## config.mk

```make
export PLATFORM = asap7
export DESIGN_NAME = vga_rect_fill_flat
export DESIGN_NICKNAME = d
export VERILOG_FILES = /design/src/rtl/vga_pkg.sv /design/src/rtl/vga_rect_fill_if.sv /design/src/rtl/vga_fill_addr_gen.sv /design/src/rtl/vga_rect_fill.sv /design/src/flat_wrapper.sv
export SDC_FILE = /design/constraint.sdc
export NUM_CORES = 1
export LEC_CHECK = 0
export ABC_AREA = 1
export ABC_CLOCK_PERIOD_IN_PS = 390
export BUFFER_PORTS_ARGS = -buffer_cell BUFx3_ASAP7_75t_R
export CAP_MARGIN = 20
export CORE_MARGIN = 1
export CORE_UTILIZATION = 25
export CORNER = TC
export CTS_CLUSTER_SIZE = 30
export DETAILED_ROUTE_END_ITERATION = 8
export GPL_TIMING_DRIVEN = 0
export PLACE_DENSITY = 0.48
export RECOVER_POWER = 100
export SLEW_MARGIN = 10
export SYNTH_ARGS = -nofsm -noshare
export SYNTH_HDL_FRONTEND = slang
export SYNTH_SLANG_ARGS = --single-unit
```

## constraint.sdc

```tcl
# times in ps, capacitances in fF
create_clock -name clk_i -period 390 [get_ports clk_i]
set_input_delay 58.5 -clock clk_i [delete_from_list [all_inputs] [get_ports clk_i]]
set_output_delay 58.5 -clock clk_i [all_outputs]
set_load 0.5 [all_outputs]
```

## src/rtl/vga_pkg.sv

```systemverilog
`default_nettype none
// ----------------------------------------------------------------------------
// vga_pkg : shared VGA types and frame geometry
// rev 1.0 : initial release
// ----------------------------------------------------------------------------
package vga_pkg;

  localparam int VGA_MAX_H = 1280;
  localparam int VGA_MAX_V = 1024;

  typedef enum logic [1:0] {
    IDLE  = 2'd0,
    WRITE = 2'd1,
    DONE  = 2'd2
  } vga_fill_state_e;

  typedef enum logic [1:0] {
    BLACK = 2'd0,
    WHITE = 2'd1,
    BLUE  = 2'd2,
    GREEN = 2'd3
  } vga_color_e;

endpackage
`default_nettype wire

```

## src/rtl/vga_rect_fill_if.sv

```systemverilog
`default_nettype none
// ----------------------------------------------------------------------------
// vga_rect_fill_if : command, pixel-write and status signals of vga_rect_fill
// rev 1.0 : initial release
// ----------------------------------------------------------------------------
interface vga_rect_fill_if #(
  parameter int X_WIDTH     = 11,
  parameter int Y_WIDTH     = 11,
  parameter int COLOR_WIDTH = 2
);

  logic                       cmd_valid_i;
  logic                       cmd_ready_o;
  logic [X_WIDTH-1:0]         cmd_x0_i;
  logic [X_WIDTH-1:0]         cmd_x1_i;
  logic [Y_WIDTH-1:0]         cmd_y0_i;
  logic [Y_WIDTH-1:0]         cmd_y1_i;
  logic [COLOR_WIDTH-1:0]     cmd_color_i;
  logic                       abort_i;
  logic                       we_o;
  logic [X_WIDTH-1:0]         addr_x_o;
  logic [Y_WIDTH-1:0]         addr_y_o;
  logic [COLOR_WIDTH-1:0]     color_o;
  logic                       wr_gnt_i;
  logic                       busy_o;
  logic                       done_o;
  logic                       err_o;
  logic                       aborted_o;
  logic [X_WIDTH+Y_WIDTH-1:0] pix_cnt_o;

  // slave = the fill engine, master = command source / frame buffer side
  modport slave (
    input  cmd_valid_i, cmd_x0_i, cmd_x1_i, cmd_y0_i, cmd_y1_i, cmd_color_i,
           abort_i, wr_gnt_i,
    output cmd_ready_o, we_o, addr_x_o, addr_y_o, color_o, busy_o, done_o,
           err_o, aborted_o, pix_cnt_o
  );

  modport master (
    output cmd_valid_i, cmd_x0_i, cmd_x1_i, cmd_y0_i, cmd_y1_i, cmd_color_i,
           abort_i, wr_gnt_i,
    input  cmd_ready_o, we_o, addr_x_o, addr_y_o, color_o, busy_o, done_o,
           err_o, aborted_o, pix_cnt_o
  );

endinterface
`default_nettype wire

```

## src/rtl/vga_fill_addr_gen.sv

```systemverilog
`default_nettype none
// ----------------------------------------------------------------------------
// vga_fill_addr_gen : x-fastest raster counter over an inclusive rectangle
// rev 1.0 : initial release
// ----------------------------------------------------------------------------
module vga_fill_addr_gen #(
  parameter int X_WIDTH = 11,
  parameter int Y_WIDTH = 11
) (
  input  wire logic               clk,
  input  wire logic               rst,
  input  wire logic               load,
  input  wire logic [X_WIDTH-1:0] x0,
  input  wire logic [Y_WIDTH-1:0] y0,
  input  wire logic [X_WIDTH-1:0] x1,
  input  wire logic [Y_WIDTH-1:0] y1,
  input  wire logic               step,
  output logic      [X_WIDTH-1:0] x,
  output logic      [Y_WIDTH-1:0] y,
  output logic                    last
);

  logic [X_WIDTH-1:0] x_start;
  logic [X_WIDTH-1:0] x_end;
  logic [Y_WIDTH-1:0] y_end;

  always_ff @(posedge clk or posedge rst) begin
    if (rst) begin
      x       <= '0;
      y       <= '0;
      x_start <= '0;
      x_end   <= '0;
      y_end   <= '0;
    end else if (load) begin
      x       <= x0;
      y       <= y0;
      x_start <= x0;
      x_end   <= x1;
      y_end   <= y1;
    end else if (step) begin
      // y stays on the final row after the last pixel; the FSM leaves WRITE there
      if (x == x_end) begin
        x <= x_start;
        if (y != y_end) y <= y + Y_WIDTH'(1);
      end else begin
        x <= x + X_WIDTH'(1);
      end
    end
  end

  assign last = (x == x_end) && (y == y_end);

endmodule
`default_nettype wire

```

## src/rtl/vga_rect_fill.sv

```systemverilog
`default_nettype none
// ----------------------------------------------------------------------------
// vga_rect_fill : clips a rectangle-fill command and issues one write per pixel
// rev 1.0 : initial release
// ----------------------------------------------------------------------------
module vga_rect_fill
  import vga_pkg::*;
#(
  parameter int X_WIDTH     = 11,
  parameter int Y_WIDTH     = 11,
  parameter int COLOR_WIDTH = 2,
  parameter int MAX_H       = VGA_MAX_H,
  parameter int MAX_V       = VGA_MAX_V
) (
  input wire logic        clk_i,
  input wire logic        arst_i,
  vga_rect_fill_if.slave  bus
);

  localparam int                 CNT_W  = X_WIDTH + Y_WIDTH;
  localparam logic [X_WIDTH-1:0] X_LAST = X_WIDTH'(MAX_H - 1);
  localparam logic [Y_WIDTH-1:0] Y_LAST = Y_WIDTH'(MAX_V - 1);

  vga_fill_state_e        state;
  logic                   ready;
  logic                   we;
  logic                   busy;
  logic                   done;
  logic                   err;
  logic                   aborted;
  logic [CNT_W-1:0]       pix_cnt;
  logic [COLOR_WIDTH-1:0] color;

  logic [31:0]            x0_ext;
  logic [31:0]            x1_ext;
  logic [31:0]            y0_ext;
  logic [31:0]            y1_ext;
  logic [X_WIDTH-1:0]     x1_clip;
  logic [Y_WIDTH-1:0]     y1_clip;
  logic                   reject;
  logic                   load;
  logic                   step;
  logic                   last;
  logic [X_WIDTH-1:0]     gen_x;
  logic [Y_WIDTH-1:0]     gen_y;

  // Compare in 32 bits so frame limits wider than the coordinate fields still work
  assign x0_ext  = 32'(bus.cmd_x0_i);
  assign x1_ext  = 32'(bus.cmd_x1_i);
  assign y0_ext  = 32'(bus.cmd_y0_i);
  assign y1_ext  = 32'(bus.cmd_y1_i);
  assign x1_clip = (x1_ext > 32'(MAX_H - 1)) ? X_LAST : bus.cmd_x1_i;
  assign y1_clip = (y1_ext > 32'(MAX_V - 1)) ? Y_LAST : bus.cmd_y1_i;
  assign reject  = (x0_ext >= 32'(MAX_H)) || (y0_ext >= 32'(MAX_V)) ||
                   (bus.cmd_x0_i > x1_clip) || (bus.cmd_y0_i > y1_clip);

  assign load = (state == IDLE) && bus.cmd_valid_i && !reject;
  assign step = (state == WRITE) && bus.wr_gnt_i && !bus.abort_i;

  vga_fill_addr_gen #(
    .X_WIDTH (X_WIDTH),
    .Y_WIDTH (Y_WIDTH)
  ) u_addr_gen (
    .clk  (clk_i),
    .rst  (arst_i),
    .load (load),
    .x0   (bus.cmd_x0_i),
    .y0   (bus.cmd_y0_i),
    .x1   (x1_clip),
    .y1   (y1_clip),
    .step (step),
    .x    (gen_x),
    .y    (gen_y),
    .last (last)
  );

  always_ff @(posedge clk_i or posedge arst_i) begin
    if (arst_i) begin
      state   <= IDLE;
      ready   <= 1'b1;
      we      <= 1'b0;
      busy    <= 1'b0;
      done    <= 1'b0;
      err     <= 1'b0;
      aborted <= 1'b0;
      pix_cnt <= '0;
      color   <= '0;
    end else begin
      case (state)
        IDLE: begin
          if (bus.cmd_valid_i) begin
            pix_cnt <= '0;
            color   <= bus.cmd_color_i;
            err     <= reject;
            aborted <= 1'b0;
            ready   <= 1'b0;
            busy    <= 1'b1;
            if (reject) begin
              state <= DONE;
              done  <= 1'b1;
            end else begin
              state <= WRITE;
              we    <= 1'b1;
            end
          end
        end
        WRITE: begin
          if (bus.wr_gnt_i) pix_cnt <= pix_cnt + CNT_W'(1);
          // A grant in the abort cycle still completes that pixel
          if (bus.abort_i || (bus.wr_gnt_i && last)) begin
            state   <= DONE;
            we      <= 1'b0;
            done    <= 1'b1;
            aborted <= bus.abort_i;
          end
        end
        DONE: begin
          state <= IDLE;
          done  <= 1'b0;
          busy  <= 1'b0;
          ready <= 1'b1;
        end
        default: begin
          state <= IDLE;
          we    <= 1'b0;
          done  <= 1'b0;
          busy  <= 1'b0;
          ready <= 1'b1;
        end
      endcase
    end
  end

  assign bus.cmd_ready_o = ready;
  assign bus.we_o        = we;
  assign bus.addr_x_o    = gen_x;
  assign bus.addr_y_o    = gen_y;
  assign bus.color_o     = color;
  assign bus.busy_o      = busy;
  assign bus.done_o      = done;
  assign bus.err_o       = err;
  assign bus.aborted_o   = aborted;
  assign bus.pix_cnt_o   = pix_cnt;

endmodule
`default_nettype wire

```

## src/flat_wrapper.sv

```systemverilog
// flat-port wrapper written by rule: the top's interface ports become plain ports
module vga_rect_fill_flat import vga_pkg::*;
#(
  parameter int X_WIDTH     = 11,
  parameter int Y_WIDTH     = 11,
  parameter int COLOR_WIDTH = 2,
  parameter int MAX_H       = VGA_MAX_H,
  parameter int MAX_V       = VGA_MAX_V
)
  (clk_i, arst_i, bus_cmd_valid_i, bus_cmd_x0_i, bus_cmd_x1_i, bus_cmd_y0_i, bus_cmd_y1_i, bus_cmd_color_i, bus_abort_i, bus_wr_gnt_i, bus_cmd_ready_o, bus_we_o, bus_addr_x_o, bus_addr_y_o, bus_color_o, bus_busy_o, bus_done_o, bus_err_o, bus_aborted_o, bus_pix_cnt_o);
  vga_rect_fill_if #(.X_WIDTH(X_WIDTH), .Y_WIDTH(Y_WIDTH), .COLOR_WIDTH(COLOR_WIDTH)) bus_i ();
  input wire logic clk_i;
  input wire logic arst_i;
  input wire logic [$bits(bus_i.cmd_valid_i)-1:0] bus_cmd_valid_i;
  input wire logic [$bits(bus_i.cmd_x0_i)-1:0] bus_cmd_x0_i;
  input wire logic [$bits(bus_i.cmd_x1_i)-1:0] bus_cmd_x1_i;
  input wire logic [$bits(bus_i.cmd_y0_i)-1:0] bus_cmd_y0_i;
  input wire logic [$bits(bus_i.cmd_y1_i)-1:0] bus_cmd_y1_i;
  input wire logic [$bits(bus_i.cmd_color_i)-1:0] bus_cmd_color_i;
  input wire logic [$bits(bus_i.abort_i)-1:0] bus_abort_i;
  input wire logic [$bits(bus_i.wr_gnt_i)-1:0] bus_wr_gnt_i;
  output wire logic [$bits(bus_i.cmd_ready_o)-1:0] bus_cmd_ready_o;
  output wire logic [$bits(bus_i.we_o)-1:0] bus_we_o;
  output wire logic [$bits(bus_i.addr_x_o)-1:0] bus_addr_x_o;
  output wire logic [$bits(bus_i.addr_y_o)-1:0] bus_addr_y_o;
  output wire logic [$bits(bus_i.color_o)-1:0] bus_color_o;
  output wire logic [$bits(bus_i.busy_o)-1:0] bus_busy_o;
  output wire logic [$bits(bus_i.done_o)-1:0] bus_done_o;
  output wire logic [$bits(bus_i.err_o)-1:0] bus_err_o;
  output wire logic [$bits(bus_i.aborted_o)-1:0] bus_aborted_o;
  output wire logic [$bits(bus_i.pix_cnt_o)-1:0] bus_pix_cnt_o;
  assign bus_i.cmd_valid_i = bus_cmd_valid_i;
  assign bus_i.cmd_x0_i = bus_cmd_x0_i;
  assign bus_i.cmd_x1_i = bus_cmd_x1_i;
  assign bus_i.cmd_y0_i = bus_cmd_y0_i;
  assign bus_i.cmd_y1_i = bus_cmd_y1_i;
  assign bus_i.cmd_color_i = bus_cmd_color_i;
  assign bus_i.abort_i = bus_abort_i;
  assign bus_i.wr_gnt_i = bus_wr_gnt_i;
  assign bus_cmd_ready_o = bus_i.cmd_ready_o;
  assign bus_we_o = bus_i.we_o;
  assign bus_addr_x_o = bus_i.addr_x_o;
  assign bus_addr_y_o = bus_i.addr_y_o;
  assign bus_color_o = bus_i.color_o;
  assign bus_busy_o = bus_i.busy_o;
  assign bus_done_o = bus_i.done_o;
  assign bus_err_o = bus_i.err_o;
  assign bus_aborted_o = bus_i.aborted_o;
  assign bus_pix_cnt_o = bus_i.pix_cnt_o;
  vga_rect_fill #(.X_WIDTH(X_WIDTH), .Y_WIDTH(Y_WIDTH), .COLOR_WIDTH(COLOR_WIDTH), .MAX_H(MAX_H), .MAX_V(MAX_V)) u_core (.clk_i(clk_i), .arst_i(arst_i), .bus(bus_i));
endmodule
```

Word level (Yosys, flattened, before mapping)
Index checks and enable logic that the tools add are counted.

Register bits: 87. Bits of input ports: 51. Word-level logic and storage cells: 90.

Equality and inequality tests: 10. Reductions and logical operators: 25. Magnitude comparators: 6. Bitwise logic cells: 2. $add $sub $neg: 3. Mux-type cells: 30.

Operators with widths (number): 11-bit 2-to-1 mux (9); 22-bit 2-to-1 mux (2); 22-bit case mux with 2 select lines (1); 11-bit by 1-bit adder with 11-bit output, second input constant (2); 22-bit by 1-bit adder with 22-bit output, second input constant (1); 11-bit == test (2); 11-bit >= comparator, second input constant (2); 11-bit greater-than comparator (2); 3-bit AND reduction (4); 11-bit by 10-bit greater-than comparator with 1-bit output, second input constant (1); 11-bit greater-than comparator, second input constant (1); 11-bit inequality test (1); 1-bit 2-to-1 mux (9); 2-bit inequality test, second input constant (4); 1-bit case mux with 2 select lines (4); 2-bit nonzero test (4); 1-bit logical AND (6); 2-bit 2-to-1 mux (3); 2-bit AND reduction (3); 1-bit logical OR (4); 2-bit case mux with 2 select lines (1); 4-bit AND reduction (1); 1-bit case mux with 3 select lines (1); 2-bit by 1-bit == test with 1-bit output, second input constant (1); 5 further kinds (7).

Depth between registers and ports, before layout
Gate-level depths: netlist of run 1.

Depth in word-level cells: 9. Mapped depth: 15. Depth with buffers taken out: 14.

Hierarchy
A second synthesis of run 1 with hierarchy kept.

Cells, all modules: 715. Area total of the unflattened synthesis: 90.265 um^2.

By module, submodules not included: vga_fill_addr_gen (times used 1, area an instance 50.563 um^2, cells each 357, sequential area each 20.849 um^2); vga_rect_fill (times used 1, area an instance 39.701 um^2, cells each 358, sequential area each 12.131 um^2).

Worst setup path before layout of run 1
OpenSTA, ideal clock, no wires.

Kind: in2reg. From: input bus_cmd_x1_i[8]. To: register u_core.u_addr_gen.y_end[0]. Arrival: 374.4 ps. Stages on the path: 13. Path slack: -3.2 ps. Required time: 371.2 ps. Cell sequence: OAI21x1 -> BUFx6f -> NAND3x1 -> NAND2x1 -> NOR2x1 -> NAND3x1 -> OAI21x1 -> OAI21x1 -> NOR2x2 -> BUFx6f -> BUFx12f -> NAND2x1 -> OA21x2.

Word-level cells in the longest chain between the ends: 7.

Ends and longest elaborated chain: start, declared (line flat_wrapper.sv:16) `input wire logic [$bits(bus_i.cmd_x1_i)-1:0] bus_cmd_x1_i;`; 11-bit greater-than comparator (line vga_rect_fill.sv:52) `assign x1_clip = (x1_ext > 32'(MAX_H - 1)) ? X_LAST : bus.cmd_x1_i;`; 11-bit 2-to-1 mux * (line vga_rect_fill.sv:52); 11-bit greater-than comparator * (line vga_rect_fill.sv:55) `(bus.cmd_x0_i > x1_clip) || (bus.cmd_y0_i > y1_clip);`; 1-bit logical OR * (line vga_rect_fill.sv:54) `assign reject = (x0_ext >= 32'(MAX_H)) || (y0_ext >= 32'(MAX_V)) ||`; 1-bit logical OR * (line vga_rect_fill.sv:55); 1-bit logical NOT * (line vga_rect_fill.sv:57) `assign load = (state == IDLE) && bus.cmd_valid_i && !reject;`; 1-bit logical AND * (line vga_rect_fill.sv:57); end signal, assigned (line vga_fill_addr_gen.sv:39) `y_end <= y1;`; end, declared (line vga_fill_addr_gen.sv:25) `logic [Y_WIDTH-1:0] y_end;`.

Mark *: on every way between the ends. The rest lies on a longest branch, timed or not. A chain may end at the register's enable or synchronous reset.

Worst setup path after layout of run 1
From: register u_core.u_addr_gen.x[1]. To: register u_core.u_addr_gen.y[0].

Word-level cells in the longest chain between the ends: 3.

Ends and longest elaborated chain: start, declared (line vga_fill_addr_gen.sv:18) `output logic [X_WIDTH-1:0] x,`; start signal, assigned (line vga_fill_addr_gen.sv:43) `x <= x_start;`; start signal, assigned (line vga_fill_addr_gen.sv:46) `x <= x + X_WIDTH'(1);`; 11-bit == test (line vga_fill_addr_gen.sv:42) `if (x == x_end) begin`; 2-bit nonzero test (no source line); 3-bit AND reduction (no source line); end signal, assigned (line vga_fill_addr_gen.sv:36) `y <= y0;`; end signal, assigned (line vga_fill_addr_gen.sv:44) `if (y != y_end) y <= y + Y_WIDTH'(1);`; end, declared (line vga_fill_addr_gen.sv:19) `output logic [Y_WIDTH-1:0] y,`.

No other way between the ends.

==> metrics.txt, run 1 <==
fin crit period=378 ps; Netlist cell types=32; setup violators final=0; residual DRC count=0; pwr dens=10500 mW/mm²; Layout area overhead=20.9%; H-tree Lvls=3; vias in the first global route=6131; Leak=76.8 nW; Max Clock Skew=5.59 ps; Fin Hold WS=8.21 ps; I/O pins=103; hpwl dp=1700 µm; R2R setup slack=12 ps; clock latency on the worst-skew pair=67 ps; main combinational cell family by area after synthesis=simple AND/OR/NAND/NOR gates; crit path kind=reg -> reg; Synth top area share=36.5%; CP most frequent cell=XOR2x2; final WL=2130 µm; clock-pin transition on the worst setup and hold timing paths=28 ps; initial drt markers=122; Root Driver=BUFx4; FF-to-FF End=u_core.u_addr_gen.y[0]; max-cap violation count=0; Adder-Cell Fraction of Synth Area=0%; CP Launch Type=flop; vias per inst=6.18; routed len/inst=2.04 µm; ranking of synthesized cells by area=DFFASRHQNx1 (36%), NAND2x1 (10%), NOR2x1 (6.8%), XOR2x2 (6.8%), INVx1 (5.8%); Hold Violations, Final=0; Internal=716 µW; Seq pwr share=38.0%; ys flop type=DFFASRHQNx1; maximum vdd drop=2.00 mV; Worst Reg-to-Reg Cells=8; crit-path leading delay family=simple AND/OR/NAND/NOR gates; drt pass-1 iters=3; CP Launch Point=u_core.u_addr_gen.x[1]; Crit path depth=8; CP Max Fanout=10; part of the power in the clock network=14.8%; gpl congestion=0.547; Net Sw Frac=37.1%; DRT M2 WL=922 µm; slowest CP cell=DFFASRHQNx1; Hold Crit Class=in -> reg; Achievable Freq=2640 MHz; FFs w/ async S/R, synth=100%; Seq/Total Area, Yosys=36.5%; Max-slew headroom=31.9%; routed wl M4=126 µm; IO Port Bufs=102; Clock Sinks=86; crit path cell chain=XOR2x2 -> NOR2x1 -> NAND3x1 -> NOR2x2 -> OA211x2 -> BUFx2 -> XOR2x2 -> OAI21x1; share of layout cells above drive strength 1=26.4%; ANT cells=0; simple-gate share of the synthesized area=26.7%; GR Util All Layers=6.00%; die height=20.9 µm; Final period util=97.0%; TritonCTS clock tree=built; Die W=20.9 µm; Critical Path End=u_core.u_addr_gen.y[0]; gr ovfl total=0; CP required=440 ps; worst r2r src=u_core.u_addr_gen.x[1]; CTS buffer count=9; Starting Density=25.5%; Sw Pwr=423 µW; status=finished clean; DP Area=107 µm²; # rows=69; routed vias=6441; post-synthesis compound-gate area fraction=20.3%; post-synthesis instance total=691; worst path bufs/invs=1; core area=351 µm²; Slew Limit Fails=0; Clock Path Buffers=2; antenna-violating nets left=0; area leader, netlist=DFFASRHQNx1; mean post-synth cell area=0.129 µm²; Finished Cell Area=108 µm²; Combinational Power Share=47.2%; slew at the pin with the worst max-slew slack=218 ps; first-pass GRT wire length=3250 µm; M3 wire len=1020 µm; max layer used=M5; Synth warnings=1; largest net degree at the start of global routing=39; synthesized cell area=89.4 µm²; nets@finish=952; Worst EP arrival=428 ps; die area=437 µm²; slowest stage delay, CP=76 ps; setup TNS=0 ps; RSZ-0062 raised after global routing=no; post-synthesis xor/xnor area fraction=8.25%; CP endpoint kind=flop; synthesized flop and latch total=86; Pwr Total=1.14 mW
timing repair:
action / 4_1_cts / 5_1_grt
hold buffers: 0 / 1
endpoints found under the hold margin: 0 / 3
setup buffers: 1 / 8
pin swaps: 1 / 2
gates resized for setup: 3 / 3
endpoints found under the setup margin: 14 / 49
layout make-up:
cell class / count / area (µm²)
Fill cell: 1789 / 243
Tie cell: 86 / 3.76
Tap cell: 138 / 4.02
Sequential cell: 86 / 32.6
Multi-Input combinational cell: 465 / 49.4
Clock inverter: 2 / 0.160
Inverter: 120 / 5.31
Timing Repair Buffer: 114 / 9.20
Buffer: 19 / 2.04
Clock buffer: 13 / 1.57
power groups by stage:
stage,sequential (mW),combinational (mW),clock (mW)
floorplan,0.436,0.420,0
global placement,0.448,0.541,0
detailed placement,0.447,0.544,0
CTS,0.437,0.551,0.174
global route,0.440,0.570,0.181
finish,0.433,0.538,0.169
how the worst min path moves through the flow:
stage,start,endpoint,slack [ps],cells after the start
floorplan,u_core.bus.aborted_o,u_core.bus.aborted_o,54,1
global placement,u_core.bus.aborted_o,u_core.bus.aborted_o,56,1
detailed placement,u_core.bus.done_o,u_core.bus.done_o,57,1
CTS,arst_i,u_core.bus.pix_cnt_o[6],0.3,2
global route,bus_cmd_color_i[1],u_core.bus.color_o[1],2,2
finish,bus_cmd_color_i[0],u_core.bus.color_o[0],8,2
through the flow:
stage               util (%)  cells  setup slack [ps]
floorplan                  -    776             -2.16
global placement        30.2   1016              -126
detailed placement      30.4   1018             -82.7
CTS                     31.0   1034             0.189
global route            30.8   1043            0.0767
finish                  30.8   1043              11.5
synth_stat cells, types with 4 or more instances:
library cell,count
INVx1,119
NAND2x1,104
DFFASRHQNx1,86
NOR2x1,70
AO21x1,45
AOI21x1,44
OAI21x1,39
XOR2x2,38
AND3x1,22
AND2x2,16
OA21x2,14
AOI22x1,11
OR3x1,11
BUFx2,10
NAND3x1,10
OR4x1,9
XNOR2x2,8
NOR3x1,7
OA211x2,6
BUFx6f,4
sequential cells by signal (all words and copies together) (netlist names):
signal                     flops
u_core.u_addr_gen.x_start     11
u_core.bus.busy_o              1
u_core.bus.aborted_o           1
u_core.bus.err_o               1
u_core.bus.done_o              1
u_core.bus.we_o                1
u_core.u_addr_gen.x_end       11
u_core.u_addr_gen.x           11
u_core.bus.cmd_ready_o         1
u_core.bus.pix_cnt_o          22
u_core.u_addr_gen.y           11
u_core.bus.color_o             2
u_core.u_addr_gen.y_end       10
u_core.state                   2
cells by family after synthesis:
family	Yosys count
AOI/OAI and AO/OA	164
DFF	86
buffers and inverters	139
and+or+nand+nor	255
xor gates and xnor gates	46
other	1
layer usage:
metal	track usage, %	vias to the layer above
M7	0	-
M6	0	0
M5	1.39	0
M4	1.84	62
M3	11.9	218
M2	14.2	3634
M1	-	2527
placed cells by master (no fill, tap or decap), types with 4 or more instances in the layout:
cell type,synthesis,layout
BUFx2,10,70
AOI21x1,44,44
AND2x2,16,16
BUFx4,0,9
AOI22x1,11,11
TIEHIx1,1,86
XNOR2x2,8,8
AND3x1,22,22
OR4x1,9,9
OAI21x1,39,39
OA211x2,6,6
NOR3x1,7,7
AO21x1,45,45
DFFASRHQNx1,86,86
NOR2x2,1,4
BUFx6f,4,4
NAND2x1,104,106
NAND3x1,10,10
OA21x2,14,14
NOR2x1,70,67
BUFx3,2,57
XOR2x2,38,38
OR3x1,11,11
INVx1,119,118
(Power assumes the default switching activity.)
==> run 2, diff against run 1 <==
--- a/config.mk
+++ b/config.mk
@@ -9,6 +9,7 @@
 export ABC_CLOCK_PERIOD_IN_PS = 390
 export BUFFER_PORTS_ARGS = -buffer_cell BUFx3_ASAP7_75t_R
 export CAP_MARGIN = 20
+export CORE_ASPECT_RATIO = 0.75
 export CORE_MARGIN = 1
 export CORE_UTILIZATION = 25
 export CORNER = TC
==> run 2 against run 1 <==
  * Total power is 3.2% higher
  * Cell area hardly changed
  * Die area is 0.18% higher
  * Register-to-register slack better by 3 ps
  * Sequential power hardly changed
  * Critical path depth stayed put
  * Fmax is 0.74% higher
  * Critical path type unchanged
  * First-iteration DRC count is 30% lower
  * Worst setup slack better by 2.8 ps
==> metrics.txt, run 2 (same netlist as run 1, synthesis figures left out) <==
status=finished clean; commonest non-fill, non-tap cell in the layout=INVx1; I/O pins=103 (unchanged); RSZ-0062 raised after global routing=no; CP required=427 ps (-13 ps); slew at the pin with the worst max-slew slack=276 ps (+58.6 ps); DP Area=106 µm² (-0.60%); Layout area overhead=21.0% (about the same); residual DRC count=0 (unchanged); max layer used=M5; Achievable Freq=2660 MHz (+0.74%); Max Clock Skew=4.35 ps (-1.24 ps); hold_buf cts=0 (unchanged); crit path kind=reg -> reg; CP Launch Type=flop; final WL=2130 µm (-0.14%); IO Port Bufs=102 (unchanged); hpwl dp=1720 µm (+1.2%); gpl congestion=0.544 (-0.49%); fill count=1735 (-3.0%); share of layout cells above drive strength 1=26.4% (-0.052 points); largest net degree at the start of global routing=34 (-13%); CP endpoint kind=flop; die area=438 µm² (+0.18%); Slew Limit Fails=0 (unchanged); core area=353 µm² (+0.41%); Finished Cell Area=108 µm² (about the same); GR Util All Layers=6.02% (+0.019 points); die height=18.4 µm (-12%); H-tree Lvls=3 (unchanged); most frequent cells in the layout=INVx1 (118), NAND2x1 (105), DFFASRHQNx1 (86), TIEHIx1 (86), NOR2x1 (67); vias per inst=6.28 (+1.7%); setup violators final=0 (unchanged); Starting Density=25.4% (-0.10 points); critical hold path startpoint=bus_cmd_color_i[1]; initial drt markers=86 (-30%); fin crit period=376 ps (-2.79 ps); max-cap violation count=0 (unchanged); clock latency on the worst-skew pair=57 ps (-10 ps); vias in the first global route=5969 (-2.6%); Clock Path Buffers=2 (unchanged); Die W=23.8 µm (+14%); gr ovfl total=0 (unchanged); routed len/inst=2.08 µm (+1.8%); CTS buffer count=9 (unchanged); routed vias=6427 (-0.22%); maximum vdd drop=2.63 mV (+32%); Root Driver=BUFx8; routed wl M4=141 µm (+12%); M3 wire len=930 µm (-9.0%); worst r2r src=u_core.u_addr_gen.x[5]; Final period util=96.3% (-0.72 points); antenna-violating nets left=0 (unchanged); Leak=78.1 nW (+1.7%); Max-slew headroom=13.6% (-18 points); DRT M2 WL=982 µm (+6.5%); pwr dens=10900 mW/mm² (+3.2%); max FFs per register=22 (unchanged); Clock Sinks=86 (unchanged); Hold Violations, Final=0 (unchanged); first-pass GRT wire length=3270 µm (+0.68%); Worst EP arrival=413 ps (-15 ps); TritonCTS clock tree=built; Util after Layout=30.7% (-0.10 points); nets@finish=949 (-0.32%); CP Launch Point=u_core.u_addr_gen.x[5]; ANT cells=0 (unchanged); Hold Crit Class=in -> reg; setup TNS=0 ps (unchanged); drt pass-1 iters=3 (unchanged); # rows=60 (-13%); Fin Hold WS=20.6 ps (+12.4 ps); clock-pin transition on the worst setup and hold timing paths=18 ps (-10 ps); CP Max Fanout=10 (unchanged)
## run 2: area by class of cell
cell class              instances  area (µm²)  share of cell area [%]
multi-input cells             465        49.5                    45.7
flip-flops and latches         86        32.6                    30.1
repair buffers                111        8.95                    8.27
inverters                     120        5.29                    4.89
tie cells                      86        3.76                    3.48
well taps                     120        3.50                    3.23
clock buffers                  12        2.13                    1.97
plain buffers                  19        2.13                    1.97
clock inverters                 4       0.335                   0.310
## run 2: worst paths after layout
path | end | slack [ps] | depth (start not counted)
setup / recovery | u_core.u_addr_gen.y[0] | 14 | 8
hold / removal | u_core.bus.color_o[1] | 21 | 2
setup reg to reg | u_core.u_addr_gen.y[0] | 14 | 8
hold reg to reg | u_core.bus.aborted_o | 56 | 1
max in group asynchronous | u_core.bus.cmd_ready_o | 34 | 4
min in group asynchronous | u_core.bus.pix_cnt_o[5] | 71 | 2
## run 2: what timing repair did
action                                  CTS  global route
hold endpoints to repair                  0             0
endpoints found under the setup margin   22             6
setup buffers                             5             2
resized for setup                         3             2
cloned                                    0             0
pin swaps                                 2             0
## run 2: critical path, stage by stage (launching register included)
cell and delay [ps]:
DFFASRHQNx1 76, XNOR2x2 44, NAND2x1 14, OR4x1 39
NOR2x2 30, OA211x2 54, BUFx2 42, XOR2x2 40
OAI21x1 12
## run 2: power by group
group | internal [mW] | total [mW] | switching [mW]
combinational | 0.279 | 0.531 | 0.252
sequential | 0.357 | 0.436 | 0.0788
clock | 0.111 | 0.209 | 0.0983
total | 0.747 | 1.18 | 0.429
## run 2: per-layer routing
metal	vias up	GRT usage [%]
M6	0	0
M3	253	10.5
M7	-	0
M1	2522	-
M5	0	1.66
M4	75	2.05
M2	3577	15.5
## run 2: per-stage QoR
stage / std cells / setup slack [ps] / power, mW
6_report: 1023 / 14.3 / 1.18
5_1_grt: 1023 / 0.711 / 1.23
4_1_cts: 1021 / 6.83 / 1.21
3_5_place_dp: 1000 / -78.3 / 0.990
3_3_place_gp: 998 / -143 / 0.988
2_1_floorplan: 776 / -2.16 / 0.856
==> run 3, diff against run 2 <==
--- a/config.mk
+++ b/config.mk
@@ -10,7 +10,7 @@
 export BUFFER_PORTS_ARGS = -buffer_cell BUFx3_ASAP7_75t_R
 export CAP_MARGIN = 20
 export CORE_ASPECT_RATIO = 0.75
-export CORE_MARGIN = 1
+export CORE_MARGIN = 3
 export CORE_UTILIZATION = 25
 export CORNER = TC
 export CTS_CLUSTER_SIZE = 30
==> run 3 against run 2 <==
  * Core utilization is 0.60 points higher
  * Count of clock-buffer cells in the layout is 1 higher
  * Critical endpoint is now u_core.bus.pix_cnt_o[10]
  * Critical path depth increased by 4
  * Total power increased by 1.4%
  * Via count rose by 0.53%
  * Sequential share of layout area down 0.073 points
==> metrics.txt, run 3 (same netlist as run 1, synthesis figures left out) <==
nets@finish=951 (+0.21%); Seq pwr share=36.5% (-0.6 points); CP Launch Type=flop; I/O pins=103 (unchanged); worst r2r src=u_core.state[0]; Max Clock Skew=3.57 ps (-0.779 ps); CP Launch Point=u_core.state[0]; clock latency on the worst-skew pair=57 ps (about the same); H-tree Lvls=3 (unchanged); residual DRC count=0 (unchanged); setup violators final=0 (unchanged); crit path kind=reg -> reg; clock-pin transition on the worst setup and hold timing paths=18 ps (about the same); slew at the pin with the worst max-slew slack=189 ps (-87.2 ps); vias per inst=6.32 (+0.53%); Hold Crit Class=in -> reg; first-pass GRT wire length=3530 µm (+7.7%); DP Area=106 µm² (about the same); Slew Limit Fails=0 (unchanged); TritonCTS clock tree=built; routed len/inst=2.31 µm (+11%); Critical Path End=u_core.bus.pix_cnt_o[10]; vias in the first global route=5956 (-0.22%); Crit path depth=12 (+4); most frequent cells in the layout=INVx1 (118), NAND2x1 (105), DFFASRHQNx1 (86), TIEHIx1 (86), NOR2x1 (67); CP required=428 ps (about the same); # rows=59 (-1.7%); Clock Path Buffers=2 (unchanged); die height=22.4 µm (+22%); crit path cell chain=BUFx2 -> AND3x1 -> BUFx2 -> INVx4 -> NAND2x1 -> AND2x2 -> INVx1 -> NOR2x1 -> AND2x2 -> NAND2x1 -> NAND2x1 -> AND3x1; Internal=759 µW (+1.6%); core area=347 µm² (-1.7%); Finished Cell Area=108 µm² (+0.24%); pwr dens=11000 mW/mm² (+1.2%); final WL=2370 µm (+11%); Achievable Freq=2660 MHz (about the same); Combinational Power Share=44.8% (-0.3 points); Root Driver=BUFx8; CP most frequent cell=NAND2x1; worst path bufs/invs=4 (+3); GR Util All Layers=4.57% (-1.4 points); setup TNS=0 ps (unchanged); R2R setup slack=15 ps (about the same); gpl congestion=0.534 (-1.9%); die area=623 µm² (+42%); slowest CP cell=DFFASRHQNx1; CP endpoint kind=flop; Layout area overhead=21.3%; max-cap violation count=0 (unchanged); Net Sw Frac=36.3% (-0.14 points); slowest stage delay, CP=55 ps (-21 ps); Leak=78.7 nW (+0.76%); Util after Layout=31.3% (+0.60 points); Clock Sinks=86 (unchanged); CTS buffer count=9 (unchanged); Worst EP arrival=414 ps (about the same); fin cells=1023 (unchanged); IO Port Bufs=102 (unchanged); part of the power in the clock network=18.6% (+0.8 points); status=finished clean; Place WS=-77.2 ps (+1.10 ps); routed vias=6461 (+0.53%); maximum vdd drop=2.99 mV (+14%); Starting Density=25.8% (+0.43 points); Sw Pwr=434 µW (+1.0%); Worst Reg-to-Reg Cells=12 (+4); hold_buf cts=0 (unchanged); commonest non-fill, non-tap cell in the layout=INVx1; Hold Violations, Final=0 (unchanged); critical hold path startpoint=bus_cmd_y0_i[2]; CP Max Fanout=10 (unchanged); RSZ-0062 raised after global routing=no; Max-slew headroom=40.9% (+27 points); drt pass-1 iters=3 (unchanged); hpwl dp=1930 µm (+12%); fin crit period=375 ps (-0.250 ps); placed cell count=998 (-0.20%); antenna-violating nets left=0 (unchanged); share of layout cells above drive strength 1=26.5% (+0.16 points); PnR worst setup slack=14.6 ps (+0.250 ps); FF-to-FF End=u_core.bus.pix_cnt_o[10]; max FFs per register=22 (unchanged); Final period util=96.3% (about the same); largest net degree at the start of global routing=38 (+12%); Die W=27.8 µm (+17%); ANT cells=0 (unchanged); initial drt markers=66 (-23%); gr ovfl total=0 (unchanged); crit-path leading delay family=simple AND/OR/NAND/NOR gates
run 3: worst min-delay path by stage:
stage,end,slack [ps],depth (start not counted)
finish,u_core.u_addr_gen.y[2],20,3
global route,u_core.u_addr_gen.y[2],17,3
CTS,u_core.bus.pix_cnt_o[6],10,2
detailed placement,u_core.bus.aborted_o,57,1
global placement,u_core.bus.aborted_o,56,1
floorplan,u_core.bus.aborted_o,54,1
run 3: power by group through the flow:
stage               combinational [mW]  clock, mW  sequential [mW]
global route                     0.570      0.235            0.444
finish                           0.535      0.222            0.436
detailed placement               0.549          0            0.447
floorplan                        0.420          0            0.436
CTS                              0.562      0.226            0.437
global placement                 0.545          0            0.448
run 3: final cells by class:
type	count	area (µm²)
repair buffers	113	9.11
tie cells	86	3.76
clock buffers	13	2.36
inverters	120	5.31
clock inverters	3	0.262
well taps	118	3.44
plain buffers	19	2.11
multi-input cells	465	49.5
flip-flops and latches	86	32.6
fillers	1756	238
run 3: worst register-to-register path, stage delays in order (launching register included):
cell and delay, ps:
DFFASRHQNx1 55, BUFx2 30, AND3x1 28, BUFx2 38, INVx4 31, NAND2x1 32
AND2x2 30, INVx1 17, NOR2x1 18, AND2x2 27, NAND2x1 13, NAND2x1 13
AND3x1 25
run 3: through the flow:
| step | power, mW | hold WS (ps) |
|---|---|---|
| after floorplan | 0.856 | 54.0 |
| after global placement | 0.993 | 56.3 |
| after detailed placement | 0.996 | 56.6 |
| after CTS | 1.23 | 10.3 |
| after global routing | 1.25 | 17.2 |
| final | 1.19 | 20.0 |
run 3: timing repair:
item,CTS,global route
setup buffers,6,3
pin swaps,2,1
endpoints found under the setup margin,25,6
gates resized for setup,3,4
gates cloned,0,0
run 3: metal layers:
layer / wire [µm] / track usage, % / up-vias
M5: 138 / 1.77 / 0
M4: 198 / 2.21 / 77
M3: 1010 / 7.95 / 226
M2: 1020 / 10.6 / 3632
M1: - / - / 2526
M6: 0 / 0 / 0
M7: 0 / 0 / -
